===== config.mk =====
export PLATFORM = ihp-sg13g2
export DESIGN_NAME = mix_columns_iter
export DESIGN_NICKNAME = d
export VERILOG_FILES = /design/src/rtl/Cipher_defs.sv /design/src/rtl/mix_single_column.sv /design/src/rtl/mix_columns_iter.sv
export SDC_FILE = /design/constraint.sdc
export NUM_CORES = 1
export LEC_CHECK = 0
export BUFFER_PORTS_ARGS = -buffer_cell sg13g2_buf_2
export CAP_MARGIN = 30
export CORE_AREA = 18 18 274 277
export CTS_BUF_LIST = sg13g2_buf_8
export DETAILED_ROUTE_END_ITERATION = 8
export DIE_AREA = 0 0 292 295
export PLACE_DENSITY_LB_ADDON = 0.3
export SYNTH_ARGS = -nofsm -noshare
export SYNTH_HDL_FRONTEND = slang
export SYNTH_HIERARCHICAL = 1
export SYNTH_SLANG_ARGS = --single-unit

===== constraint.sdc =====
create_clock -name clk -period 1.96 [get_ports clk]
set_input_delay 0.294 -clock clk [delete_from_list [all_inputs] [get_ports clk]]
set_output_delay 0.294 -clock clk [all_outputs]
set_load 0.05 [all_outputs]

===== src/rtl/Cipher_defs.sv =====
// Shared AES cipher types: byte, column and [column][row] state, GF(2^8) reduction constant.
// Also hosts the mix_columns_iter FSM encoding and the xtime helper.
package Cipher_defs;

   localparam int unsigned BYTE_W = 8;
   localparam int unsigned NB     = 4;

   typedef logic [BYTE_W-1:0] byte_t;
   typedef byte_t   [0:NB-1]  column_t;
   typedef column_t [0:NB-1]  state_t;

   // Low byte of the AES polynomial x^8 + x^4 + x^3 + x + 1
   localparam byte_t GF_RED = 8'h1B;

   typedef enum logic [1:0] {
      ST_IDLE = 2'd0,
      ST_BUSY = 2'd1,
      ST_DONE = 2'd2
   } mc_fsm_e;

   // Multiply by x in GF(2^8), result stays 8 bits wide
   function automatic byte_t xtime(input byte_t b);
      return {b[BYTE_W-2:0], 1'b0} ^ (b[BYTE_W-1] ? GF_RED : byte_t'(0));
   endfunction

endpackage


===== src/rtl/mix_single_column.sv =====
// Combinational transform of one 4-byte AES column (MixColumns).
// With MIX_COLUMNS_INV_EN defined, i_inv selects InvMixColumns instead.
module mix_single_column
   import Cipher_defs::*;
(
`ifdef MIX_COLUMNS_INV_EN
   input  logic    i_inv,
`endif
   input  column_t i_col,
   output column_t o_col
);

   column_t w_x2;
   column_t w_fwd;
`ifdef MIX_COLUMNS_INV_EN
   column_t w_x4;
   column_t w_x8;
   column_t w_inv;
`endif

   // Row r uses the base coefficient row rotated right by r
   for (genvar r = 0; r < 4; r++) begin : g_row
      localparam int R1 = (r + 1) % 4;
      localparam int R2 = (r + 2) % 4;
      localparam int R3 = (r + 3) % 4;

      assign w_x2[r]  = xtime(i_col[r]);
      assign w_fwd[r] = w_x2[r] ^ w_x2[R1] ^ i_col[R1] ^ i_col[R2] ^ i_col[R3];

`ifdef MIX_COLUMNS_INV_EN
      assign w_x4[r]  = xtime(w_x2[r]);
      assign w_x8[r]  = xtime(w_x4[r]);
      // 0E*a0 ^ 0B*a1 ^ 0D*a2 ^ 09*a3, built from 8x/4x/2x partial products
      assign w_inv[r] = (w_x8[r]  ^ w_x4[r]  ^ w_x2[r])
                      ^ (w_x8[R1] ^ w_x2[R1] ^ i_col[R1])
                      ^ (w_x8[R2] ^ w_x4[R2] ^ i_col[R2])
                      ^ (w_x8[R3] ^ i_col[R3]);
`endif
   end

`ifdef MIX_COLUMNS_INV_EN
   assign o_col = i_inv ? w_inv : w_fwd;
`else
   assign o_col = w_fwd;
`endif

endmodule


===== src/rtl/mix_columns_iter.sv =====
// Iterative AES MixColumns: one column per cycle through a shared column mixer, 4-cycle latency.
// Optional inverse mode (inv port) when MIX_COLUMNS_INV_EN is defined.
module mix_columns_iter
   import Cipher_defs::*;
(
   input  logic   clk,
   input  logic   rst_n,
   input  logic   in_valid,
   output logic   in_ready,
   input  state_t state_in,
`ifdef MIX_COLUMNS_INV_EN
   input  logic   inv,
`endif
   output logic   out_valid,
   input  logic   out_ready,
   output state_t state_out
);

   mc_fsm_e    r_fsm;
   logic [1:0] r_col;
   state_t     r_state;
   logic       r_out_valid;
`ifdef MIX_COLUMNS_INV_EN
   logic       r_mode;
`endif

   column_t    w_cur_col;
   column_t    w_mixed;
   logic       w_in_xfer;

   assign w_cur_col = r_state[r_col];

   mix_single_column u_mix (
`ifdef MIX_COLUMNS_INV_EN
      .i_inv (r_mode),
`endif
      .i_col (w_cur_col),
      .o_col (w_mixed)
   );

   // Ready reflects reset immediately so nothing is accepted while it is held
   assign in_ready  = rst_n && ((r_fsm == ST_IDLE) || ((r_fsm == ST_DONE) && out_ready));
   assign out_valid = r_out_valid && rst_n;
   assign state_out = r_state;
   assign w_in_xfer = in_valid && in_ready;

   always_ff @(posedge clk) begin
      if (!rst_n) begin
         r_fsm       <= ST_IDLE;
         r_col       <= 2'd0;
         r_state     <= '0;
         r_out_valid <= 1'b0;
`ifdef MIX_COLUMNS_INV_EN
         r_mode      <= 1'b0;
`endif
      end else begin
         case (r_fsm)
            ST_IDLE: begin
               if (w_in_xfer) begin
                  r_state <= state_in;
                  r_col   <= 2'd0;
                  r_fsm   <= ST_BUSY;
`ifdef MIX_COLUMNS_INV_EN
                  r_mode  <= inv;
`endif
               end
            end
            ST_BUSY: begin
               r_state[r_col] <= w_mixed;
               r_col          <= r_col + 2'd1;
               if (r_col == 2'd3) begin
                  r_fsm       <= ST_DONE;
                  r_out_valid <= 1'b1;
               end
            end
            ST_DONE: begin
               // Output handed off; back-to-back input restarts immediately
               if (out_ready) begin
                  r_out_valid <= 1'b0;
                  if (w_in_xfer) begin
                     r_state <= state_in;
                     r_col   <= 2'd0;
                     r_fsm   <= ST_BUSY;
`ifdef MIX_COLUMNS_INV_EN
                     r_mode  <= inv;
`endif
                  end else begin
                     r_fsm <= ST_IDLE;
                  end
               end
            end
            default: begin
               r_fsm       <= ST_IDLE;
               r_out_valid <= 1'b0;
            end
         endcase
      end
   end

endmodule


==> results.json, run 1 <==
{
  "grt_usage_pct": 7.80,
  "crit_path_start_kind": "flip-flop",
  "syn-mean-instance-area_sq_um": 18.0,
  "rows": 68,
  "gr-total-overflow": 0,
  "sw_frac_of_total_pct": 29.2,
  "dr_wl_metal3_mm": 25.0,
  "drv_fanout": 1,
  "dp_slack_ns": -0.0341,
  "syn_to_final_growth_pct": 31.2,
  "ys_seq_area_share_pct": 40.3,
  "setup_viol": 0,
  "critical-path-max-stage-delay_ns": 0.33,
  "power_frac_clock_pct": 28.0,
  "drive_above_1_share_pct": 25.3,
  "crit_top_cell": "xnor2_1",
  "hold_path_depth": 3,
  "grt_pass1_wl_mm": 72.0,
  "clkTransAtPathRegs_ns": 0.03,
  "grt_max_degree": 17,
  "synth.area.top_cells": "dfrbpq_1 40%, mux2_1 12%, xnor2_1 8.6%, mux4_1 7.5%, a21oi_1 5.6%",
  "drt-vias-per-instance": 5.60,
  "yosys.area.top_type": "dfrbpq_1",
  "cts_sinks": 133,
  "yosysTopAreaCellShare_pct": 40.3,
  "path_cells": "buf_16 > buf_8 > mux4_1 > xnor2_1 > xnor2_1 > xnor2_1 > buf_2 > mux2_1 > nand2_1 > a21oi_1",
  "cts-root-buf": "buf_8",
  "syn-cell-area_sq_um": 16200,
  "cts_buffers": 49,
  "drt_iter0_drc": 385,
  "yosysWarnings": 4,
  "place.gp.congestion": 0.563,
  "wl_metal4_microns": 774,
  "cts_hold_buffers": 0,
  "placed_cells": 1349,
  "diodes": 0,
  "wl_metal2_mm": 26.6,
  "ant_nets": 0,
  "timing_worst_setup_path_type": "reg2reg",
  "dieArea_sq_um": 86100,
  "insertion_delay_ns": 0.31,
  "crit_required_ns": 2.13,
  "synthesis.instances": 900,
  "grt_pass1_vias": 8546,
  "cp_num_cells": 10,
  "start_util_pct": 24.6,
  "p_seq_share_pct": 40.8,
  "hold_viol_final": 0,
  "timing.final.crit_share_pct": 91.6,
  "synthDistinctLibCells": 28,
  "setup_slack_ns": 0.164,
  "violations": "fanout limit",
  "p_per_area_nw_per_um2": 482,
  "p_comb_share_pct": 31.2,
  "tns_ns": 0,
  "port_buffers": 261,
  "wl_per_cell_microns": 36.3,
  "core_area_sq_um": 65600,
  "ff2ff_path_depth": 10,
  "cts_tree": "done",
  "total_power_mw": 10.2,
  "crit_family": "XOR/XNOR gates",
  "critPathBufInv": 3,
  "dp_hpwl_mm": 43.2,
  "slew_headroom_pct": 83.4,
  "critPathArrivalTime_ns": 1.97,
  "h-tree-depth": 5,
  "fmaxAchievable_mhz": 557,
  "status": "complete, but fails checks",
  "taps": 0,
  "finalNonFillerCells": 1441,
  "fin_hold_ws_ns": 0.205,
  "ys_ff_latch": 133,
  "worst_pin_slew_ns": 0.417,
  "path_max_fanout": 7,
  "maxCapViolCount": 0,
  "crit_path_top_delay_cell": "mux4_1",
  "rsz0062_at_grt": "no",
  "switchingPower_mw": 2.98,
  "end_kind": "flip-flop",
  "dr.pass1.iters": 4,
  "num_vias": 8071,
  "clock_path_buffers": 3,
  "die_y_microns": 295,
  "fin_nets": 1570,
  "report.final.slew_viol_count": 0,
  "p_leak_nw": 2880,
  "fin_worst_skew_ns": 0.0102,
  "internal-power_mw": 7.23,
  "antenna_found_initial": 0,
  "boundaryPins": 262,
  "wirelength_mm": 52.3,
  "drc": 0,
  "period_needed_ns": 1.80,
  "vdd_drop_max_mv": 9.35,
  "hp-class": "in2reg",
  "dieWidth_microns": 292
}
[synthesized netlist by cell type]
library cell,n
buf_8,23
a221oi_1,4
a21oi_2,1
or3_1,1
and2_1,25
nor2b_1,2
tiehi,1
nor3_1,21
nor2_1,16
buf_4,9
o21ai_1,48
or2_1,1
a21o_1,1
mux4_1,32
a21oi_1,100
nand3_1,1
dfrbpq_1,133
buf_2,22
xnor2_1,96
buf_1,23
mux2_1,106
nand2_1,98
a22oi_1,22
xor2_1,12
nor2_2,1
inv_1,1
nand2b_2,1
nand2b_1,99
[flip-flops by register name, indices dropped and copies added (netlist names)]
signal,count
r_out_valid,1
r_col,2
r_fsm,2
state_out,128
[what timing repair did]
item	in CTS	in global routing
setup buffers	2	36
endpoints found under the setup margin	4	109
pin swaps	2	33
gates resized for setup	0	6
[layout make-up]
class,instances,area [sq um]
fillers,4419,44400
multi-input cells,688,8590
flip-flops and latches,133,6520
repair buffers,432,3940
clock buffers,49,1160
tie cells,133,965
clock inverters,5,27.2
inverters,1,5.44
[tightest hold or removal path, cell delays in order]
cell	delay, ns
buf_2	0.08
a21oi_1	0.07
nor2_1	0.03
[layout by cell type (no fill, tap or decap), drive strengths merged]
cell type / count
tiehi: 133
buf: 481
inv: 6
o21ai: 48
or3: 1
mux4: 32
a22oi: 22
nor2: 17
a221oi: 4
dfrbpq: 133
or2: 1
nand2: 98
nor2b: 2
nand3: 1
a21o: 1
xor2: 12
mux2: 106
nand2b: 100
a21oi: 101
nor3: 21
xnor2: 96
and2: 25
[cells by family (layout without fill, tap and decap cells)]
group / after synthesis / count (layout) / share of synthesized area (%)
AOI/OAI and AO/OA: 176 / 176 / 10.3
DFF: 133 / 133 / 40.3
muxes: 138 / 138 / 19.4
buffers and inverters: 78 / 487 / 6.47
and+or+nand+nor: 266 / 266 / 13.7
xor gates and xnor gates: 108 / 108 / 9.70
other: 1 / 133 / 0.0449
[metrics by stage]
stage | area [sq um] | util [%]
finish | 21200 | 32.3
global route | 21200 | 32.3
CTS | 20800 | 31.7
detailed placement | 19600 | 29.9
global placement | 19600 | 29.9
floorplan | 17100 | -
[power groups by stage]
stage / sequential (mW) / combinational (mW) / clock, mW
CTS: 4.17 / 2.91 / 2.89
global placement: 4.20 / 2.88 / 0
global route: 4.19 / 3.45 / 3.04
finish: 4.17 / 3.19 / 2.86
detailed placement: 4.20 / 2.89 / 0
floorplan: 4.52 / 1.60 / 0
[layer usage]
| layer | part of all wire [%] | up-vias | track usage [%] |
|---|---|---|---|
| Metal1 | - | 4203 | - |
| Metal3 | 48 | 99 | 13.5 |
| Metal2 | 51 | 3769 | 18.2 |
| Metal5 | 0 | - | 0 |
| Metal4 | 1.5 | 0 | 0.0151 |
[worst paths after layout]
check / start / to / slack, ns
max: r_col[0] / state_out[1] / 0.16
min reg2reg: state_out[93] / state_out[93] / 0.31
max reg2reg: r_col[0] / state_out[1] / 0.16
min: in_valid / r_fsm[0] / 0.20
(Power assumes the default switching activity.)
==> run 2, diff against run 1 <==
--- a/config.mk
+++ b/config.mk
@@ -5,12 +5,13 @@
 export SDC_FILE = /design/constraint.sdc
 export NUM_CORES = 1
 export LEC_CHECK = 0
+export ABC_AREA = 1
 export BUFFER_PORTS_ARGS = -buffer_cell sg13g2_buf_2
-export CAP_MARGIN = 30
-export CORE_AREA = 18 18 274 277
+export CAP_MARGIN = 0
+export CORE_AREA = 18 18 293 296
 export CTS_BUF_LIST = sg13g2_buf_8
 export DETAILED_ROUTE_END_ITERATION = 8
-export DIE_AREA = 0 0 292 295
+export DIE_AREA = 0 0 311 314
 export PLACE_DENSITY_LB_ADDON = 0.3
 export SYNTH_ARGS = -nofsm -noshare
 export SYNTH_HDL_FRONTEND = slang
==> run 2 against run 1 <==
The run ends with fanout limit, setup timing unresolved. Final area is 26% higher. Die area rose by 13%. Synthesized cell count is 63% higher. Utilization rose by 3.0 points. Clock-buffer cell count did not move. Sequential power grew 2%. Critical endpoint is now state_out[24]. Largest cell class unchanged. Largest power group unchanged.
==> results.json, run 2 <==
{
  "status": "complete, but fails checks",
  "violations": "fanout limit, setup timing",
  "port_buffers": 261,
  "cts_tree": "done",
  "die_y_microns": 314,
  "cts_buffers": 49,
  "cts-root-buf": "buf_8",
  "yosysMostFrequentCell": "nand2_1",
  "clock_path_buffers": 3,
  "grt_usage_pct": 8.62,
  "ys_ff_latch": 133,
  "ant_nets": 0,
  "clkTransAtPathRegs_ns": 0.03,
  "path_max_fanout": 7,
  "hold_viol_final": 0,
  "syn-mean-instance-area_sq_um": 12.8,
  "taps": 0,
  "synth.area.top_cells": "dfrbpq_1 35%, nand2_1 14%, a21oi_1 11%, nand3_1 7.9%, xnor2_1 7.7%",
  "timing_worst_setup_path_type": "reg2reg",
  "grt_pass1_vias": 12000,
  "crit_path_start_kind": "flip-flop",
  "gr-total-overflow": 0,
  "critPathArrivalTime_ns": 2.17,
  "wl_metal2_mm": 33.5,
  "fin_area_sq_um": 26700,
  "dieArea_sq_um": 97700,
  "dieWidth_microns": 311,
  "wl_per_cell_microns": 30.9,
  "worst_pin_slew_ns": 0.300,
  "grt_pass1_wl_mm": 93.6,
  "placed_area_sq_um": 23600,
  "drt-vias-per-instance": 5.62,
  "fin_nets": 2292,
  "antenna_found_initial": 0,
  "layout_commonest_cell": "buf_2",
  "ys_seq_area_share_pct": 34.8,
  "largest_reg_flops": 128,
  "final_cell_mix": "320 x buf_2, 284 x nand2_1, 242 x buf_1",
  "num_vias": 12200,
  "diodes": 0,
  "cts_sinks": 133,
  "fmaxAchievable_mhz": 505,
  "start_util_pct": 24.7,
  "synthesis.instances": 1468,
  "setup_slack_ns": -0.0216,
  "slew_headroom_pct": 88.0,
  "place.gp.congestion": 0.582,
  "syn_to_final_growth_pct": 42.7,
  "period_needed_ns": 1.98,
  "synth_common_cells": "351 x nand2_1, 218 x a21oi_1, 162 x nand3_1",
  "synthDistinctLibCells": 25,
  "yosysTopAreaCellShare_pct": 34.8,
  "boundaryPins": 262,
  "p_per_area_nw_per_um2": 416,
  "setup_viol": 5,
  "dr.pass1.iters": 5,
  "rsz0062_at_grt": "yes",
  "post-route-util_pct": 35.3,
  "fin_worst_skew_ns": 0.0102,
  "report.final.slew_viol_count": 0,
  "drv_fanout": 1,
  "cts_hold_buffers": 0,
  "yosysWarnings": 4,
  "synth-main-ff-cell": "dfrbpq_1",
  "grt_max_degree": 17,
  "dr_wl_metal3_mm": 30.1,
  "h-tree-depth": 5,
  "drt_iter0_drc": 686,
  "dp_hpwl_mm": 55.6,
  "yosys.area.top_type": "dfrbpq_1",
  "insertion_delay_ns": 0.31,
  "timing.final.crit_share_pct": 101,
  "wirelength_mm": 66.9,
  "maxCapViolCount": 0,
  "syn-cell-area_sq_um": 18700,
  "rows": 73,
  "vdd_drop_max_mv": 27.4,
  "p_leak_nw": 3220,
  "drc": 0,
  "core_area_sq_um": 75800,
  "end_kind": "flip-flop",
  "wl_metal4_mm": 3.19,
  "drive_above_1_share_pct": 31.0,
  "crit_required_ns": 2.15,
  "hp-class": "in2reg"
}
## run 2: changes by cell type in the layout (fill, tap and decap cells not counted), sizes merged, moves of 59 or more
cell	change
buf	+208
mux2	-106
inv	+59
nor2	+92
nand2b	-70
a21oi	+117
nand3	+161
nand2	+262
nor2b	+74
## run 2: layout make-up
type | instances | area [sq um]
fill | 5122 | 49000
sequential | 133 | 6520
inverter | 60 | 463
clock inverter | 5 | 27.2
clock buffer | 49 | 1160
multi-input combinational | 1143 | 11100
tie | 133 | 965
timing repair buffer | 640 | 6500
## run 2: final timing paths
check | start | to | slack [ns] | cells past startpoint
hold / removal | rst_n | state_out[102] | 0.22 | 3
hold reg to reg | state_out[63] | state_out[63] | 0.30 | 2
setup / recovery | r_col[0] | state_out[24] | -0.02 | 22
setup reg to reg | r_col[0] | state_out[24] | -0.02 | 22
## run 2: routing by layer
layer	GRT usage, %	share of wire (%)
Metal2	20.8	50
Metal3	14.2	45
Metal4	0.215	4.8
Metal5	0	0.033
## run 2: cells by family after synthesis
family | synth area share, %
DFF | 34.8
xor gates and xnor gates | 9.38
and+or+nand+nor | 31.8
AOI/OAI and AO/OA | 14.3
buffers and inverters | 9.67
other | 0.0388
## run 2: critical path, stage by stage, from the launching register on
cell and delay [ns]:
dfrbpq_2 0.21, buf_2 0.09, nand2_2 0.06, inv_4 0.05, buf_8 0.08, buf_8 0.07, a22oi_1 0.13, nand2_2 0.09
buf_8 0.10, buf_8 0.08, xnor2_1 0.13, buf_2 0.12, inv_2 0.03, nand2_2 0.05, nand2_2 0.03, nand3_1 0.10
buf_1 0.10, inv_2 0.06, buf_1 0.08, a21oi_1 0.04, nand3_1 0.06, nand2_1 0.06, nor2_1 0.05
## run 2: power by group
part           internal, mW  switching (mW)
clock network          1.83           0.996
logic                  1.71            2.32
registers              4.05           0.209
total                  7.59            3.53
## run 2: timing repair
item / 4_1_cts / 5_1_grt
gates resized for setup: 66 / 235
pin swaps: 29 / 135
cloned: 0 / 0
endpoints found under the setup margin: 126 / 128
setup buffers: 26 / 44
## run 2: through the flow
step                      hold slack [ns]  setup WS, ns  std cells  power [mW]  setup TNS (ns)
after floorplan                     0.277         0.144       1600        6.56               0
after global placement              0.295        -0.154       2048        7.76           -6.26
after detailed placement            0.297        -0.239       2051        7.79          -15.17
after CTS                           0.199       -0.0105       2130        10.7         -0.0166
after global routing                0.189        -0.158       2163        11.6           -10.0
final                               0.218       -0.0216       2163        11.1         -0.0465
==> run 3, diff against run 2 <==
--- a/config.mk
+++ b/config.mk
@@ -12,7 +12,7 @@
 export CTS_BUF_LIST = sg13g2_buf_8
 export DETAILED_ROUTE_END_ITERATION = 8
 export DIE_AREA = 0 0 311 314
-export PLACE_DENSITY_LB_ADDON = 0.3
+export PLACE_DENSITY = 0.52
 export SYNTH_ARGS = -nofsm -noshare
 export SYNTH_HDL_FRONTEND = slang
 export SYNTH_HIERARCHICAL = 1
==> run 3 against run 2 <==
The run still ends with fanout limit, setup timing unresolved. Worst hold slack lost 0.0011 ns. Cell count grew 0.18%. Sequential share of layout area is essentially flat. Critical path depth shrank 3. Clock skew is essentially flat. Clock-buffer cell count is the same. Via count shrank 0.25%. Combinational power is essentially flat. Clock power is essentially flat.
==> results.json, run 3 (synthesized netlist as in run 2, its figures left out) <==
{
  "fin_worst_skew_ns": 0.0105,
  "start_util_pct": 24.7,
  "crit_path_start_kind": "flip-flop",
  "worst_pin_slew_ns": 0.374,
  "hold_viol_final": 0,
  "drt-vias-per-instance": 5.60,
  "dp_slack_ns": -0.194,
  "final_cell_mix": "335 x buf_2, 288 x nand2_1, 224 x buf_1",
  "boundaryPins": 262,
  "drive_above_1_share_pct": 31.5,
  "status": "complete, but fails checks",
  "cts_tree": "done",
  "critPathArrivalTime_ns": 2.17,
  "crit_required_ns": 2.15,
  "setup_slack_ns": -0.0225,
  "report.final.slew_viol_count": 0,
  "p_leak_nw": 3210,
  "cts_hold_buffers": 0,
  "vdd_drop_max_mv": 9.41,
  "taps": 0,
  "diodes": 0,
  "slew_headroom_pct": 85.1,
  "dieArea_sq_um": 97700,
  "violations": "fanout limit, setup timing",
  "gr-total-overflow": 0,
  "grt_pass1_wl_mm": 93.8,
  "crit_path_top_delay_cell": "dfrbpq_2",
  "fin_hold_ws_ns": 0.217,
  "place.gp.congestion": 0.587,
  "grt_max_degree": 17,
  "cts_sinks": 133,
  "fmaxAchievable_mhz": 504,
  "die_y_microns": 314,
  "clock_path_buffers": 3,
  "dr.pass1.iters": 4,
  "h-tree-depth": 5,
  "wl_per_cell_microns": 31.0,
  "path_max_fanout": 8,
  "end_kind": "flip-flop",
  "grt_usage_pct": 8.67,
  "post-route-util_pct": 35.2,
  "fin_nets": 2296,
  "r2r_start": "r_col[0]",
  "path_cells": "nor2_2 > buf_2 > buf_8 > a22oi_1 > nand2_2 > buf_8 > xnor2_1 > buf_2 > buf_8 > xnor2_1 > nand2_2 > nand2_2 > nand3_1 > buf_4 > nor2b_1 > nor2b_1 > nand3_1 > nand2_1 > nor2b_1",
  "cts-root-buf": "buf_8",
  "setup_viol": 3,
  "dp_hpwl_mm": 56.1,
  "clkTransAtPathRegs_ns": 0.03,
  "hp-class": "in2reg",
  "num_vias": 12100,
  "timing_worst_setup_path_type": "reg2reg",
  "port_buffers": 261,
  "cts_buffers": 49,
  "hold_path.startpoint": "rst_n",
  "wirelength_mm": 67.1,
  "drc": 0,
  "timing.final.crit_share_pct": 101,
  "critical-path-max-stage-delay_ns": 0.22,
  "critPathLaunch": "r_col[0]",
  "p_per_area_nw_per_um2": 418,
  "period_needed_ns": 1.98,
  "drv_fanout": 1,
  "layout_commonest_cell": "buf_2",
  "maxCapViolCount": 0,
  "grt_pass1_vias": 12000,
  "ant_nets": 0,
  "dieWidth_microns": 311,
  "drt_iter0_drc": 721,
  "rows": 73,
  "rsz0062_at_grt": "yes",
  "antenna_found_initial": 0,
  "core_area_sq_um": 75800,
  "insertion_delay_ns": 0.32,
  "syn_to_final_growth_pct": 42.6,
  "total_power_mw": 11.1,
  "largest_reg_flops": 128
}
## run 3: changes by cell type in the layout (fill, tap and decap cells not counted), sizes merged
cell,previous run,this run
buf,689,693
## run 3: what timing repair did
item                                   in CTS  in global routing
resized for setup                          38                253
setup buffers                              13                 59
pin swaps                                  14                143
setup endpoints to repair                 117                128
endpoints found under the hold margin       0                  0
## run 3: final timing paths
| check | cells past startpoint | to | slack, ns |
|---|---|---|---|
| worst max-delay path | 19 | state_out[116] | -0.02 |
| worst min-delay path | 3 | r_fsm[0] | 0.22 |
| worst max register to register | 19 | state_out[116] | -0.02 |
| worst min register to register | 2 | state_out[94] | 0.30 |
## run 3: worst max-delay path, delay by kind of cell (launching register included)
family | cells | cell delay [ns]
xor gates and xnor gates | 2 | 0.22
AOI/OAI and AO/OA | 1 | 0.12
DFF | 1 | 0.22
and+or+nand+nor | 10 | 0.66
buffers and inverters | 6 | 0.60
## run 3: final cells by class
type	count	area, sq um
Clock inverter	5	27.2
Clock buffer	49	1160
Multi-Input combinational cell	1143	11100
Inverter	60	446
Timing Repair Buffer	644	6510
Fill cell	5159	49100
Tie cell	133	965
Sequential cell	133	6520
## run 3: routing by layer
layer | part of all wire (%) | GRT usage [%] | wire, microns | vias up
Metal5 | 0.027 | 0 | 18 | -
Metal4 | 4.7 | 0.593 | 3150 | 5
Metal3 | 44 | 14.1 | 29800 | 353
Metal2 | 51 | 20.8 | 34100 | 5582
Metal1 | - | - | - | 6187
## run 3: power by group
group	switching [mW]	internal, mW	total, mW
Sequential	0.214	4.05	4.27
Combinational	2.32	1.75	4.06
Clock	0.978	1.83	2.81
Total	3.51	7.64	11.1
## run 3: stage by stage
step                      TNS (ns)  cell area [sq um]  std cells
after floorplan                  0              19700       1600
after global placement       -5.27              23700       2051
after detailed placement     -7.16              23700       2051
after CTS                        0              25000       2117
after global routing         -7.86              26700       2167
final                      -0.0315              26700       2167
